===== src/rtl/seq_pkg.sv =====
`default_nettype none
// ============================================================================
// Module      : seq_pkg
// Description : Shared constants and types for the instruction sequencer:
//               opcode map, FSM state encoding, register-file write-source
//               select codes, trap cause codes and datapath widths.
// Revision    : 1.0 - initial release
// ============================================================================
package seq_pkg;

  localparam int PC_W    = 14;
  localparam int INSTR_W = 19;
  localparam int OPC_W   = 5;

  // Opcode map (instruction bits [18:14])
  localparam logic [OPC_W-1:0] OP_NOP    = 5'h00;
  localparam logic [OPC_W-1:0] OP_ALU_LO = 5'h01;
  localparam logic [OPC_W-1:0] OP_ALU_HI = 5'h0F;
  localparam logic [OPC_W-1:0] OP_LDI    = 5'h10;
  localparam logic [OPC_W-1:0] OP_LD     = 5'h11;
  localparam logic [OPC_W-1:0] OP_ST     = 5'h12;
  localparam logic [OPC_W-1:0] OP_JMP    = 5'h13;
  localparam logic [OPC_W-1:0] OP_BEQ    = 5'h14;
  localparam logic [OPC_W-1:0] OP_BNE    = 5'h15;
  localparam logic [OPC_W-1:0] OP_HALT   = 5'h1F;

  typedef enum logic [2:0] {
    FETCH  = 3'd0,
    DECODE = 3'd1,
    EXEC   = 3'd2,
    MEM    = 3'd3,
    WB     = 3'd4,
    HALTED = 3'd5,
    TRAP   = 3'd6
  } state_e;

  typedef enum logic [1:0] {
    WSEL_ALU  = 2'd0,
    WSEL_IMM  = 2'd1,
    WSEL_DMEM = 2'd2
  } wsel_e;

  typedef enum logic [1:0] {
    CAUSE_NONE    = 2'd0,
    CAUSE_ILLEGAL = 2'd1,
    CAUSE_IMEM_TO = 2'd2,
    CAUSE_DMEM_TO = 2'd3
  } cause_e;

  function automatic logic is_alu_op(input logic [OPC_W-1:0] op);
    return (op >= OP_ALU_LO) && (op <= OP_ALU_HI);
  endfunction

  // 5'h00..5'h15 are contiguous legal codes; HALT is the only one above.
  function automatic logic is_legal_op(input logic [OPC_W-1:0] op);
    return (op <= OP_BNE) || (op == OP_HALT);
  endfunction

endpackage : seq_pkg
`default_nettype wire


===== src/rtl/instr_sequencer_if.sv =====
`default_nettype none
// ============================================================================
// Module      : instr_sequencer_if
// Description : Bundle of every sequencer-facing signal: instruction memory
//               fetch handshake, data memory request handshake, ALU and
//               register-file strobes, architectural state (ir, pc, z_flag),
//               status (halted, trap, trap_cause) and performance counters.
//               master = sequencer side, slave = memories/datapath side.
// Revision    : 1.0 - initial release
// ============================================================================
interface instr_sequencer_if;
  import seq_pkg::*;

  logic               imem_req;
  logic [PC_W-1:0]    imem_addr;
  logic [INSTR_W-1:0] imem_rdata;
  logic               imem_valid;
  logic [INSTR_W-1:0] ir;
  logic [PC_W-1:0]    pc;
  logic               alu_en;
  logic               alu_zero;
  logic               rf_we;
  logic [1:0]         rf_wsel;
  logic               dmem_req;
  logic               dmem_we;
  logic               dmem_ready;
  logic               z_flag;
  logic               halted;
  logic               trap;
  logic [1:0]         trap_cause;
  logic [31:0]        perf_cycles;
  logic [31:0]        perf_retired;

  modport master (
    output imem_req, imem_addr, ir, pc, alu_en, rf_we, rf_wsel,
           dmem_req, dmem_we, z_flag, halted, trap, trap_cause,
           perf_cycles, perf_retired,
    input  imem_rdata, imem_valid, alu_zero, dmem_ready
  );

  modport slave (
    input  imem_req, imem_addr, ir, pc, alu_en, rf_we, rf_wsel,
           dmem_req, dmem_we, z_flag, halted, trap, trap_cause,
           perf_cycles, perf_retired,
    output imem_rdata, imem_valid, alu_zero, dmem_ready
  );

endinterface : instr_sequencer_if
`default_nettype wire


===== src/rtl/seq_wait_timer.sv =====
`default_nettype none
// ============================================================================
// Module      : seq_wait_timer
// Description : Memory wait-cycle counter. Counts enabled cycles since the
//               last clear; timeout flags the enabled cycle on which the
//               count reaches MEM_TIMEOUT, so the owner can leave its wait
//               state on that same edge.
// Ports       : clk, rst (sync, active-high)
//               clr     - restart the count (higher priority than en)
//               en      - this cycle is a wait cycle
//               timeout - this wait cycle is the MEM_TIMEOUT-th one
// Revision    : 1.0 - initial release
// ============================================================================
module seq_wait_timer #(
  parameter int MEM_TIMEOUT = 15
) (
  input  logic clk,
  input  logic rst,
  input  logic clr,
  input  logic en,
  output logic timeout
);

  logic [7:0] count_q, count_d;

  always_comb begin
    count_d = count_q;
    if (clr)     count_d = 8'd0;
    else if (en) count_d = count_q + 8'd1;
  end

  always_ff @(posedge clk) begin
    if (rst) count_q <= 8'd0;
    else     count_q <= count_d;
  end

  // Deliberately independent of clr: the owner derives clr from its
  // next-state, which itself depends on timeout.
  assign timeout = en && (count_q == 8'(MEM_TIMEOUT - 1));

endmodule : seq_wait_timer
`default_nettype wire


===== src/rtl/instr_sequencer.sv =====
`default_nettype none
// ============================================================================
// Module      : instr_sequencer
// Description : Multi-cycle control FSM for the 19-bit instruction datapath.
//               Fetches into the IR, owns pc and the zero flag, and steps the
//               ALU / register file / data memory through
//               FETCH -> DECODE -> EXEC -> (MEM) -> (WB). HALTED and TRAP are
//               terminal until rst.
// Ports       : clk, rst (sync, active-high)
//               bus (instr_sequencer_if.master): imem_*, dmem_*, ir, pc,
//               alu_en/alu_zero, rf_we/rf_wsel, z_flag, halted, trap,
//               trap_cause, perf_cycles, perf_retired
// Config      : INSTR_SEQUENCER_PERF_EN - enables the perf_cycles and
//               perf_retired counters; when undefined both read as zero.
// Revision    : 1.0 - initial release
// ============================================================================
module instr_sequencer
  import seq_pkg::*;
#(
  parameter logic [PC_W-1:0] RESET_PC    = 14'h0000,
  parameter int              MEM_TIMEOUT = 15
) (
  input  logic                clk,
  input  logic                rst,
  instr_sequencer_if.master   bus
);

  state_e             state_q, state_d;
  logic [PC_W-1:0]    pc_q, pc_d;
  logic [INSTR_W-1:0] ir_q, ir_d;
  logic               z_flag_q, z_flag_d;
  logic [1:0]         cause_q, cause_d;

  logic [OPC_W-1:0]   opcode;
  logic               timeout;
  logic               wait_en;
  logic               wait_clr;

  logic               imem_req;
  logic               alu_en;
  logic               rf_we;
  logic [1:0]         rf_wsel;
  logic               dmem_req;
  logic               dmem_we;

  assign opcode = ir_q[INSTR_W-1 -: OPC_W];

  // Wait cycles are the requesting states without their completion.
  assign wait_en  = ((state_q == FETCH) && !bus.imem_valid) ||
                    ((state_q == MEM)   && !bus.dmem_ready);
  assign wait_clr = (state_d != state_q);

  seq_wait_timer #(
    .MEM_TIMEOUT (MEM_TIMEOUT)
  ) u_wait_timer (
    .clk     (clk),
    .rst     (rst),
    .clr     (wait_clr),
    .en      (wait_en),
    .timeout (timeout)
  );

  // State register
  always_ff @(posedge clk) begin
    if (rst) begin
      state_q  <= FETCH;
      pc_q     <= RESET_PC;
      ir_q     <= '0;
      z_flag_q <= 1'b0;
      cause_q  <= CAUSE_NONE;
    end else begin
      state_q  <= state_d;
      pc_q     <= pc_d;
      ir_q     <= ir_d;
      z_flag_q <= z_flag_d;
      cause_q  <= cause_d;
    end
  end

  // Next-state and architectural-state update
  always_comb begin
    state_d  = state_q;
    pc_d     = pc_q;
    ir_d     = ir_q;
    z_flag_d = z_flag_q;
    cause_d  = cause_q;
    case (state_q)
      FETCH: begin
        if (bus.imem_valid) begin
          ir_d    = bus.imem_rdata;
          pc_d    = pc_q + 14'd1;
          state_d = DECODE;
        end else if (timeout) begin
          state_d = TRAP;
          cause_d = CAUSE_IMEM_TO;
        end
      end
      DECODE: begin
        if (!is_legal_op(opcode)) begin
          state_d = TRAP;
          cause_d = CAUSE_ILLEGAL;
        end else if (opcode == OP_HALT) begin
          state_d = HALTED;
        end else begin
          state_d = EXEC;
        end
      end
      EXEC: begin
        state_d = FETCH;
        if (is_alu_op(opcode) || (opcode == OP_LDI)) begin
          state_d = WB;
        end else if ((opcode == OP_LD) || (opcode == OP_ST)) begin
          state_d = MEM;
        end else if ((opcode == OP_JMP) ||
                     ((opcode == OP_BEQ) &&  z_flag_q) ||
                     ((opcode == OP_BNE) && !z_flag_q)) begin
          pc_d = ir_q[PC_W-1:0];
        end
      end
      MEM: begin
        if (bus.dmem_ready) begin
          state_d = (opcode == OP_LD) ? WB : FETCH;
        end else if (timeout) begin
          state_d = TRAP;
          cause_d = CAUSE_DMEM_TO;
        end
      end
      WB: begin
        // alu_zero belongs to the ALU strobe issued in the preceding EXEC.
        if (is_alu_op(opcode)) z_flag_d = bus.alu_zero;
        state_d = FETCH;
      end
      HALTED, TRAP: state_d = state_q;
      default:      state_d = FETCH;
    endcase
  end

  // Outputs: each strobe belongs to exactly one state, which keeps them
  // mutually exclusive by construction.
  always_comb begin
    imem_req = 1'b0;
    alu_en   = 1'b0;
    rf_we    = 1'b0;
    rf_wsel  = WSEL_ALU;
    dmem_req = 1'b0;
    dmem_we  = 1'b0;
    case (state_q)
      FETCH: imem_req = 1'b1;
      EXEC:  alu_en   = is_alu_op(opcode);
      MEM: begin
        dmem_req = 1'b1;
        dmem_we  = (opcode == OP_ST);
      end
      WB: begin
        rf_we = 1'b1;
        if (opcode == OP_LDI)     rf_wsel = WSEL_IMM;
        else if (opcode == OP_LD) rf_wsel = WSEL_DMEM;
        else                      rf_wsel = WSEL_ALU;
      end
      default: ;
    endcase
  end

  assign bus.imem_req   = imem_req;
  assign bus.imem_addr  = pc_q;
  assign bus.ir         = ir_q;
  assign bus.pc         = pc_q;
  assign bus.alu_en     = alu_en;
  assign bus.rf_we      = rf_we;
  assign bus.rf_wsel    = rf_wsel;
  assign bus.dmem_req   = dmem_req;
  assign bus.dmem_we    = dmem_we;
  assign bus.z_flag     = z_flag_q;
  assign bus.halted     = (state_q == HALTED);
  assign bus.trap       = (state_q == TRAP);
  assign bus.trap_cause = cause_q;

`ifdef INSTR_SEQUENCER_PERF_EN
  logic [31:0] perf_cycles_q, perf_cycles_d;
  logic [31:0] perf_retired_q, perf_retired_d;
  logic        retire;

  // An instruction completes when control returns to FETCH from a
  // post-decode state.
  assign retire = (state_d == FETCH) &&
                  ((state_q == EXEC) || (state_q == MEM) || (state_q == WB));

  always_comb begin
    perf_cycles_d  = perf_cycles_q;
    perf_retired_d = perf_retired_q;
    if ((state_q != HALTED) && (state_q != TRAP)) perf_cycles_d = perf_cycles_q + 32'd1;
    if (retire) perf_retired_d = perf_retired_q + 32'd1;
  end

  always_ff @(posedge clk) begin
    if (rst) begin
      perf_cycles_q  <= '0;
      perf_retired_q <= '0;
    end else begin
      perf_cycles_q  <= perf_cycles_d;
      perf_retired_q <= perf_retired_d;
    end
  end

  assign bus.perf_cycles  = perf_cycles_q;
  assign bus.perf_retired = perf_retired_q;
`else
  assign bus.perf_cycles  = 32'd0;
  assign bus.perf_retired = 32'd0;
`endif

endmodule : instr_sequencer
`default_nettype wire

===== src/flat_wrapper.sv =====
// flat-port wrapper written by rule: the top's interface ports become plain ports
module instr_sequencer_flat import seq_pkg::*;
#(
  parameter logic [PC_W-1:0] RESET_PC    = 14'h0000,
  parameter int              MEM_TIMEOUT = 15
)
  (clk, rst, bus_imem_req, bus_imem_addr, bus_ir, bus_pc, bus_alu_en, bus_rf_we, bus_rf_wsel, bus_dmem_req, bus_dmem_we, bus_z_flag, bus_halted, bus_trap, bus_trap_cause, bus_perf_cycles, bus_perf_retired, bus_imem_rdata, bus_imem_valid, bus_alu_zero, bus_dmem_ready);
  instr_sequencer_if bus_i ();
  input  logic clk;
  input  logic rst;
  output wire logic [$bits(bus_i.imem_req)-1:0] bus_imem_req;
  output wire logic [$bits(bus_i.imem_addr)-1:0] bus_imem_addr;
  output wire logic [$bits(bus_i.ir)-1:0] bus_ir;
  output wire logic [$bits(bus_i.pc)-1:0] bus_pc;
  output wire logic [$bits(bus_i.alu_en)-1:0] bus_alu_en;
  output wire logic [$bits(bus_i.rf_we)-1:0] bus_rf_we;
  output wire logic [$bits(bus_i.rf_wsel)-1:0] bus_rf_wsel;
  output wire logic [$bits(bus_i.dmem_req)-1:0] bus_dmem_req;
  output wire logic [$bits(bus_i.dmem_we)-1:0] bus_dmem_we;
  output wire logic [$bits(bus_i.z_flag)-1:0] bus_z_flag;
  output wire logic [$bits(bus_i.halted)-1:0] bus_halted;
  output wire logic [$bits(bus_i.trap)-1:0] bus_trap;
  output wire logic [$bits(bus_i.trap_cause)-1:0] bus_trap_cause;
  output wire logic [$bits(bus_i.perf_cycles)-1:0] bus_perf_cycles;
  output wire logic [$bits(bus_i.perf_retired)-1:0] bus_perf_retired;
  input wire logic [$bits(bus_i.imem_rdata)-1:0] bus_imem_rdata;
  input wire logic [$bits(bus_i.imem_valid)-1:0] bus_imem_valid;
  input wire logic [$bits(bus_i.alu_zero)-1:0] bus_alu_zero;
  input wire logic [$bits(bus_i.dmem_ready)-1:0] bus_dmem_ready;
  assign bus_imem_req = bus_i.imem_req;
  assign bus_imem_addr = bus_i.imem_addr;
  assign bus_ir = bus_i.ir;
  assign bus_pc = bus_i.pc;
  assign bus_alu_en = bus_i.alu_en;
  assign bus_rf_we = bus_i.rf_we;
  assign bus_rf_wsel = bus_i.rf_wsel;
  assign bus_dmem_req = bus_i.dmem_req;
  assign bus_dmem_we = bus_i.dmem_we;
  assign bus_z_flag = bus_i.z_flag;
  assign bus_halted = bus_i.halted;
  assign bus_trap = bus_i.trap;
  assign bus_trap_cause = bus_i.trap_cause;
  assign bus_perf_cycles = bus_i.perf_cycles;
  assign bus_perf_retired = bus_i.perf_retired;
  assign bus_i.imem_rdata = bus_imem_rdata;
  assign bus_i.imem_valid = bus_imem_valid;
  assign bus_i.alu_zero = bus_alu_zero;
  assign bus_i.dmem_ready = bus_dmem_ready;
  instr_sequencer #(.RESET_PC(RESET_PC), .MEM_TIMEOUT(MEM_TIMEOUT)) u_core (.clk(clk), .rst(rst), .bus(bus_i));
endmodule

===== config.mk =====
export PLATFORM = ihp-sg13g2
export DESIGN_NAME = instr_sequencer_flat
export DESIGN_NICKNAME = d
export VERILOG_FILES = /design/src/rtl/seq_pkg.sv /design/src/rtl/instr_sequencer_if.sv /design/src/rtl/seq_wait_timer.sv /design/src/rtl/instr_sequencer.sv /design/src/flat_wrapper.sv
export SDC_FILE = /design/constraint.sdc
export NUM_CORES = 1
export LEC_CHECK = 0
export ABC_CLOCK_PERIOD_IN_PS = 1900
export BUFFER_PORTS_ARGS = -buffer_cell sg13g2_buf_4
export CELL_PAD_IN_SITES_DETAIL_PLACEMENT = 2
export CELL_PAD_IN_SITES_GLOBAL_PLACEMENT = 2
export CORE_MARGIN = 20
export CORE_UTILIZATION = 32
export CTS_BUF_LIST = sg13g2_buf_2
export CTS_CLUSTER_DIAMETER = 150
export DETAILED_ROUTE_END_ITERATION = 10
export GPL_TIMING_DRIVEN = 0
export PLACE_DENSITY_LB_ADDON = 0.08
export SYNTH_ARGS = -nofsm -noshare
export SYNTH_HDL_FRONTEND = slang
export SYNTH_SLANG_ARGS = --single-unit

===== constraint.sdc =====
create_clock -name clk -period 1.9 [get_ports clk]
set_input_delay 0.095 -clock clk [delete_from_list [all_inputs] [get_ports clk]]
set_output_delay 0.095 -clock clk [all_outputs]
set_load 0.03 [all_outputs]

==> results of run 1 <==
## metal layers
| layer | global-route usage, % | routed length [um] | vias up |
|---|---|---|---|
| Metal4 | 0.0751 | 150 | 0 |
| Metal2 | 21.8 | 10400 | 1467 |
| Metal1 | - | - | 1762 |
| Metal3 | 11.6 | 7120 | 23 |
| Metal5 | 0 | 0 | - |
## kinds of logic (layout without fill, tap and decap cells)
logic type / count (synthesis) / after routing / synth area share [%]
and+or+nand+nor: 170 / 170 / 26.0
AOI/OAI and AO/OA: 81 / 81 / 14.4
DFF: 47 / 47 / 40.8
xor gates and xnor gates: 12 / 12 / 3.08
other: 2 / 111 / 0.257
buffers and inverters: 111 / 250 / 15.2
muxes: 1 / 1 / 0.321
## worst min-delay path by stage
stage,startpoint,to,slack (ps),cells past startpoint
after floorplan,bus_imem_rdata[0],u_core.bus.ir[0],200,2
after global placement,bus_imem_rdata[1],u_core.bus.ir[1],270,3
after detailed placement,bus_imem_rdata[5],u_core.bus.ir[5],270,3
after CTS,rst,u_core.state_q[2],40,3
after global routing,rst,u_core.state_q[0],30,3
final,rst,u_core.bus.ir[0],50,3
## synth_stat cells (4+ instances only)
| cell | instances |
|---|---|
| sg13g2_nor2b_1 | 8 |
| sg13g2_inv_1 | 10 |
| sg13g2_a221oi_1 | 10 |
| sg13g2_and2_1 | 21 |
| sg13g2_xor2_1 | 4 |
| sg13g2_nand4_1 | 10 |
| sg13g2_nor3_1 | 9 |
| sg13g2_nor2_1 | 24 |
| sg13g2_a21oi_1 | 39 |
| sg13g2_buf_1 | 89 |
| sg13g2_nand2b_1 | 12 |
| sg13g2_buf_4 | 4 |
| sg13g2_xnor2_1 | 8 |
| sg13g2_nand2_1 | 63 |
| sg13g2_dfrbpq_1 | 47 |
| sg13g2_buf_2 | 5 |
| sg13g2_nand3_1 | 6 |
| sg13g2_nor4_1 | 4 |
| sg13g2_o21ai_1 | 26 |
## area by class of cell
type | count | area, um^2 | share of cell area, %
buffer | 100 | 797 | 9.67
clock buffer | 9 | 81.6 | 0.991
clock inverter | 1 | 5.44 | 0.0661
inverter | 11 | 61.7 | 0.749
multi-input combinational | 264 | 2470 | 30.0
sequential | 47 | 2300 | 27.9
tie | 111 | 806 | 9.78
timing repair buffer | 129 | 1710 | 20.8
## power by group through the flow
stage               combinational (mW)  sequential [mW]  clock [mW]
global route                     0.640             1.41       0.382
floorplan                        0.312             1.47           0
detailed placement               0.539             1.44           0
global placement                 0.507             1.45           0
CTS                              0.567             1.41       0.348
finish                           0.585             1.41       0.326
## worst register-to-register path, delay by kind of cell, from the launching register on
kind | cells | stage delay, ps
AO/OA/AOI/OAI | 3 | 460
XOR/XNOR | 1 | 140
buffers and inverters | 5 | 720
flip-flops | 1 | 210
AND/OR/NAND/NOR | 1 | 100
## registers in the layout (all words and copies together), names as in the netlist
register / cells
u_core.bus.trap_cause: 2
u_core.u_wait_timer.count_q: 8
u_core.state_q: 3
u_core.bus.imem_addr: 14
u_core.bus.ir: 19
u_core.bus.z_flag: 1
## repair_timing
action                     CTS  global route
setup buffers                0             5
pin swaps                    0             1
hold endpoints to repair    19             0
setup endpoints to repair    1            19
hold buffers                19             0
resized for setup            1             2
==> results list, run 1 <==
- Run status: finished clean
- Top Ports: 147
- The die covers 29900 um^2.
* Largest cells by area after synthesis: sg13g2_dfrbpq_1 41%, sg13g2_buf_1 11%, sg13g2_nand2_1 8.1%
- Summed over all instances, the cell type with the most area after synthesis is sg13g2_dfrbpq_1.
* Static leakage: 573 nW
* Fin. max-slew vios: 0
* Switching power of the nets: 0.620 mW
* Tapcells: 0
* Buffer levels on the longest clock path: 2
* Smallest setup slack after layout: 137 ps
- DRT Wirelength: 17600 um
* Sequential fraction of the synthesis area: 40.8%
- In this run the remaining antenna-violating nets after routing total 0.
- Final standard cell utilization of the core: 48.4%
- Mean routed wirelength per cell: 26.3 um
- WHS: 54.8 ps
- The clock drives 47 sinks.
* Maximum vdd ir drop: 0.00523 V
- Highest cell delay on the worst timing path: 210 ps
- Once placement completed, the tool counted placed cells totaling 638.
- Grouping stages by cell kind, the critical path spends the most delay in buffers and inverters.
- Filler Cells Inserted: 1199
- The clock arrives with 11.0 ps of skew.
* Standard-cell rows: 34
- The most critical setup path has its startpoint at u_core.state_q[1].
* Hold Path Class: input port to flop
- Following the worst setup path forward leads to its endpoint at bus_alu_en.
* Clock group share of total power: 14.0%
- Number of buffers created by CTS: 9
- The most used flip-flop cell after synthesis is sg13g2_dfrbpq_1.
* Global-route wire length before repair: 27300 um
* Post-placement cell area: 7800 um^2
- Final design area excluding fillers: 8240 um^2
* Final hold violation count: 0
- In this run the power density over the cells is 282 nW/um^2.
* Synth Warn #: 1
* Global-route congestion overflow total: 0
- In this design, the critical path's most frequently occurring cell is sg13g2_buf_1.
- At the worst endpoint, the arrival time is 1670 ps.
- Global routing used 8.06% of the available tracks across all layers.
- After clock tree synthesis, the clock-pin slew on the worst setup and hold paths is 70 ps.
- At the end of routability-driven placement, the weighted congestion stood at 0.551.
* Worst-case reg-to-reg path depth: 10
* Starting density of the core: 33.2%
* Synthesis-to-finish area growth: 45.9%
* Count of non-filler cells in the finished layout: 672
- In this run the biggest area consumer among cell types represents 40.8% of the synthesized area.
- The synthesized design contains 47 register bits.
- Maximum clock frequency: 0.567 GHz
- Crit path max-delay cell type: sg13g2_dfrbpq_1
- Final worst-path cycle share: 92.8%
* Diode insertion count for antenna repair: 0
- The number of antenna violations at the first check in global routing is 0.
* Number of buffer and inverter instances along the worst setup path: 7
- Flop-to-flop setup slack: 160 ps
- Leaving out fill and tap cells, the most frequent cells in the layout are 112 x sg13g2_buf_1, 86 x sg13g2_buf_4, 64 x sg13g2_tielo.
- The cell count after synthesis came out at 424.
- Actual transition at the worst max-transition pin: 319 ps
- Synthesized cell area: 5650 um^2
* Distinct cell type count after synthesis: 36
- Sw Share: 26.7%
- Buffer cell driving the clock tree root: sg13g2_buf_2
- The region available for standard cell placement spans 17000 um^2.
- The worst setup path is of the flop to output pin kind.
* Req. time, crit path: 1800 ps
- Pre-CTS worst setup slack: 96.8 ps
- Half-perimeter wire length after placement: 14400 um
* Clock tree from TritonCTS: done
- Total Neg Setup Slack: 0 ps
- The internal power of the cells totals 1.70 mW.
- Max-fanout violation count: 0
- Count of vias placed by the detailed router: 3252
- Largest net degree at the start of global routing: 9
- STA classifies the critical path startpoint as a flop.
- Remaining routing DRC violations: 0
- WP depth: 9
* Share of layout cells above drive strength 1: 17.0%
- Number of max-cap violations: 0
- The later pin in the worst-skew pair is clocked with a latency of 270 ps.
- The number of global-route vias before repair was 3615.
* Cell chain of the critical path: buf_8, buf_1, and2_1, buf_1, buf_2, buf_1, buf_2, and2_1, buf_4
* Overall Power: 2.33 mW
- IO buf count: 82
- Fraction of power consumed by combinational cells: 25.2%
- Most common cell after layout, fill and taps aside: sg13g2_buf_1
- Critical Path End Type: output pin
- Worst-path fanout max: 8
- H-tree depth: 3
- Number of optimization iterations in the first detailed-route pass: 4
- Setup violations remaining at the end of the flow were counted as 0.
- The worst register-to-register path ends at u_core.u_wait_timer.count_q[6].
* Avg Cell Area, Syn: 13.3 um^2
- The die is 173 um wide.
* RSZ-0062 raised after global routing: false
- Measured against its own limit, the worst slew margin works out to 87.3%.
- Net count, final: 697
- In this run the vertical extent of the chip is 173 um.
* Iteration-0 DRC Markers: 150
* Final critical delay including setup and external delays: 1760 ps
* Via/cell ratio: 4.84
- The startpoint identified for the worst register-to-register timing path is u_core.state_q[1].
- Per report_power, the sequential group accounts for 60.8% of the total.
No activity file was read; power rests on OpenSTA's default activity.
==> run 2: changes to the inputs <==
Settings changed: CORE_MARGIN 20 to default.
==> run 2 against run 1 <==
Final cell count fell by 0.30%. Non-clock buffer count is 2 lower. Highest routed layer unchanged. Sequential power is essentially flat. Largest power group unchanged. Largest cell class unchanged. Critical path type is now flop to flop. Clock-buffer cell count stayed put.
==> results list, run 2 (same netlist as run 1, synthesis figures left out) <==
- The leakage power summed over all cells came to 570 nW (-0.48%).
* RSZ-0062 raised after global routing: false
- The tightest min-delay check is of the input port to flop type.
- GP Congestion: 0.503 (-8.7%)
- The data required time at the worst endpoint was 2020 ps (+220 ps).
- The area enclosed by the die boundary came to 28200 um^2 (-5.7%).
- The well-tap cell count was 0 (unchanged).
- The detailed placement HPWL came to 13700 um (-4.8%).
* Total routing resource utilization after global routing: 8.15% (+0.095 points)
* Max-slew headroom: 87.9% (+0.66 points)
* Crit path max-delay cell type: sg13g2_dfrbpq_1
* Count of non-filler cells in the finished layout: 670 (-0.30%)
- IO buf count: 82 (unchanged)
* Number of antenna violations at the first check in global routing: 0 (unchanged)
- The cell area after placement is 7800 um^2 (unchanged).
- The root buffer cell chosen for the clock tree is sg13g2_buf_2.
- Y dimension of the die: 168 um (-2.9%)
- Diode insertion count for antenna repair: 0 (unchanged)
* Starting density of the core: 33.2% (unchanged)
- The flop-to-flop setup slack is 190 ps (+30 ps).
- The clock latency reported for the late side of the worst-skew pair came to 260 ps (about the same).
- PD cells: 281 nW/um^2 (-0.32%)
- Standard-cell rows: 34 (unchanged)
- The sum of negative setup slack was 0 ps (unchanged).
- The first-pass GRT wire length is 25900 um (-5.0%).
- Maximum clock frequency: 0.583 GHz (+2.8%)
- The total power came to 2.31 mW (-0.54%).
* Max-fanout violation count: 0 (unchanged)
* Mean routed wirelength per cell: 25.5 um (-3.0%)
- Worst Setup Path Type: flop to flop
* Cell chain of the critical path: buf_4, buf_1, nand2b_1, o21ai_1, a221oi_1, buf_2, nand2b_1, buf_2, buf_1, o21ai_1, a21oi_1
- The flow ran to the end, and the final reports show no timing, DRC or antenna violations.
* Final hold violation count: 0 (unchanged)
* Number of optimization iterations in the first detailed-route pass: 4 (unchanged)
* Count of nets left with antenna violations after detail routing: 0 (unchanged)
* Highest cell delay on the worst timing path: 210 ps (about the same)
- From synthesis to final layout, the design area changed by 45.5%.
- The TritonCTS sink count came to 47 (unchanged).
- The post-route clock skew is 11.7 ps (+0.682 ps).
* Critical Path End Type: flop
* Global-route congestion overflow total: 0 (unchanged)
* Crit path DAT: 1830 ps (+160 ps)
- Via count of the first global-routing pass: 3560 (-1.5%)
- The final worst hold slack came to 75.3 ps (+20.6 ps).
* Final design area excluding fillers: 8220 um^2 (-0.22%)
* Area of the placeable core: 17000 um^2 (unchanged)
- Final number of setup-violating endpoints: 0 (unchanged)
- The pin count of the biggest net entering global routing came to 9 (unchanged).
- The top cell types in the final layout, fill and taps aside, are 112 x sg13g2_buf_1, 86 x sg13g2_buf_4, 64 x sg13g2_tielo.
- Net count, final: 695 (-0.29%)
- The maximum root-to-sink buffer count was 2 (unchanged).
- The library cell used most frequently in the layout, excluding fill and tap cells, is sg13g2_buf_1.
- The number of vias after detailed routing is 3340 (+2.7%).
- Maximum vdd ir drop: 0.00425 V (-19%)
- Number of buffers created by CTS: 9 (unchanged)
* Setup crit start kind: flop
- The number of flip-flops under the largest register name was 19 (unchanged).
* Cell count after placement: 638 (unchanged)
- Clock tree from TritonCTS: done
* Actual transition at the worst max-transition pin: 302 ps (-16.4 ps)
* H-tree depth: 3 (unchanged)
- Final critical delay including setup and external delays: 1710 ps (-48.8 ps)
* Worst-path fanout max: 8 (unchanged)
- The number of buffer and inverter stages on the critical path came to 5 (-2).
* Fin. max-slew vios: 0 (unchanged)
- The DRC violation count after routing was 0 (unchanged).
- DRT Wirelength: 17100 um (-3.3%)
* Wire length on Metal2: 9850 um (-5.0%)
- Top Ports: 147 (unchanged)
- Wire length on Metal4: 278 um (+85%)
- The mean number of vias per cell was 4.99 (+3.0%).
- Die Span X: 168 um (-2.9%)
- The max-capacitance violation count is 0 (unchanged).
- The proportion of layout cells with a drive suffix above 1 was 16.7% (-0.25 points).
* Crit path max-delay family: buffers and inverters
- Metal3 Wirelength: 6940 um (-2.6%)
* Final worst-path cycle share: 90.2% (-2.6 points)
* Iteration-0 DRC Markers: 153 (+2.0%)
- Clock-pin transition on the worst setup and hold timing paths: 80 ps (about the same)
run 2: cell count changes in the layout (fill, tap and decap cells not counted):
cell          delta
sg13g2_buf_2     -2
run 2: per-layer routing:
metal / up-vias / share of wire [%] / track usage (%)
Metal1: 1759 / - / -
Metal2: 1530 / 58 / 22.0
Metal3: 51 / 41 / 11.8
Metal4: 0 / 1.6 / 0
Metal5: - / 0 / 0
run 2: worst paths after layout:
path | from | to | depth (start not counted)
hold / removal | rst | u_core.state_q[2] | 3
hold reg to reg | u_core.bus.ir[2] | u_core.bus.ir[2] | 2
setup / recovery | u_core.bus.ir[15] | u_core.bus.imem_addr[8] | 11
setup reg to reg | u_core.bus.ir[15] | u_core.bus.imem_addr[8] | 11
run 2: area by class of cell:
cell class / instances / area (um^2)
Clock buffer: 9 / 81.6
Tie cell: 111 / 806
Multi-Input combinational cell: 264 / 2470
Inverter: 11 / 61.7
Sequential cell: 47 / 2300
Clock inverter: 1 / 5.44
Fill cell: 1215 / 8800
Buffer: 100 / 797
Timing Repair Buffer: 127 / 1690
run 2: repair_timing:
action / 4_1_cts / 5_1_grt
hold buffers: 18 / 1
setup endpoints to repair: 0 / 12
resized for setup: 0 / 2
hold endpoints to repair: 18 / 1
setup buffers: 0 / 3
run 2: metrics by stage:
step / util [%] / worst slack [ps]
after floorplan: - / 469
after global placement: 44.8 / 386
after detailed placement: 45.8 / 87.5
after CTS: 48.0 / 27.2
after global routing: 48.3 / 7.25
final: 48.3 / 186
run 2: power breakdown:
part,internal (mW),switching (mW)
clock network,0.0962,0.222
registers,1.38,0.0303
logic,0.222,0.357
run 2: worst min-delay path, stage by stage:
cell	delay, ps
sg13g2_buf_4	70
sg13g2_buf_1	100
sg13g2_nor2b_1	40
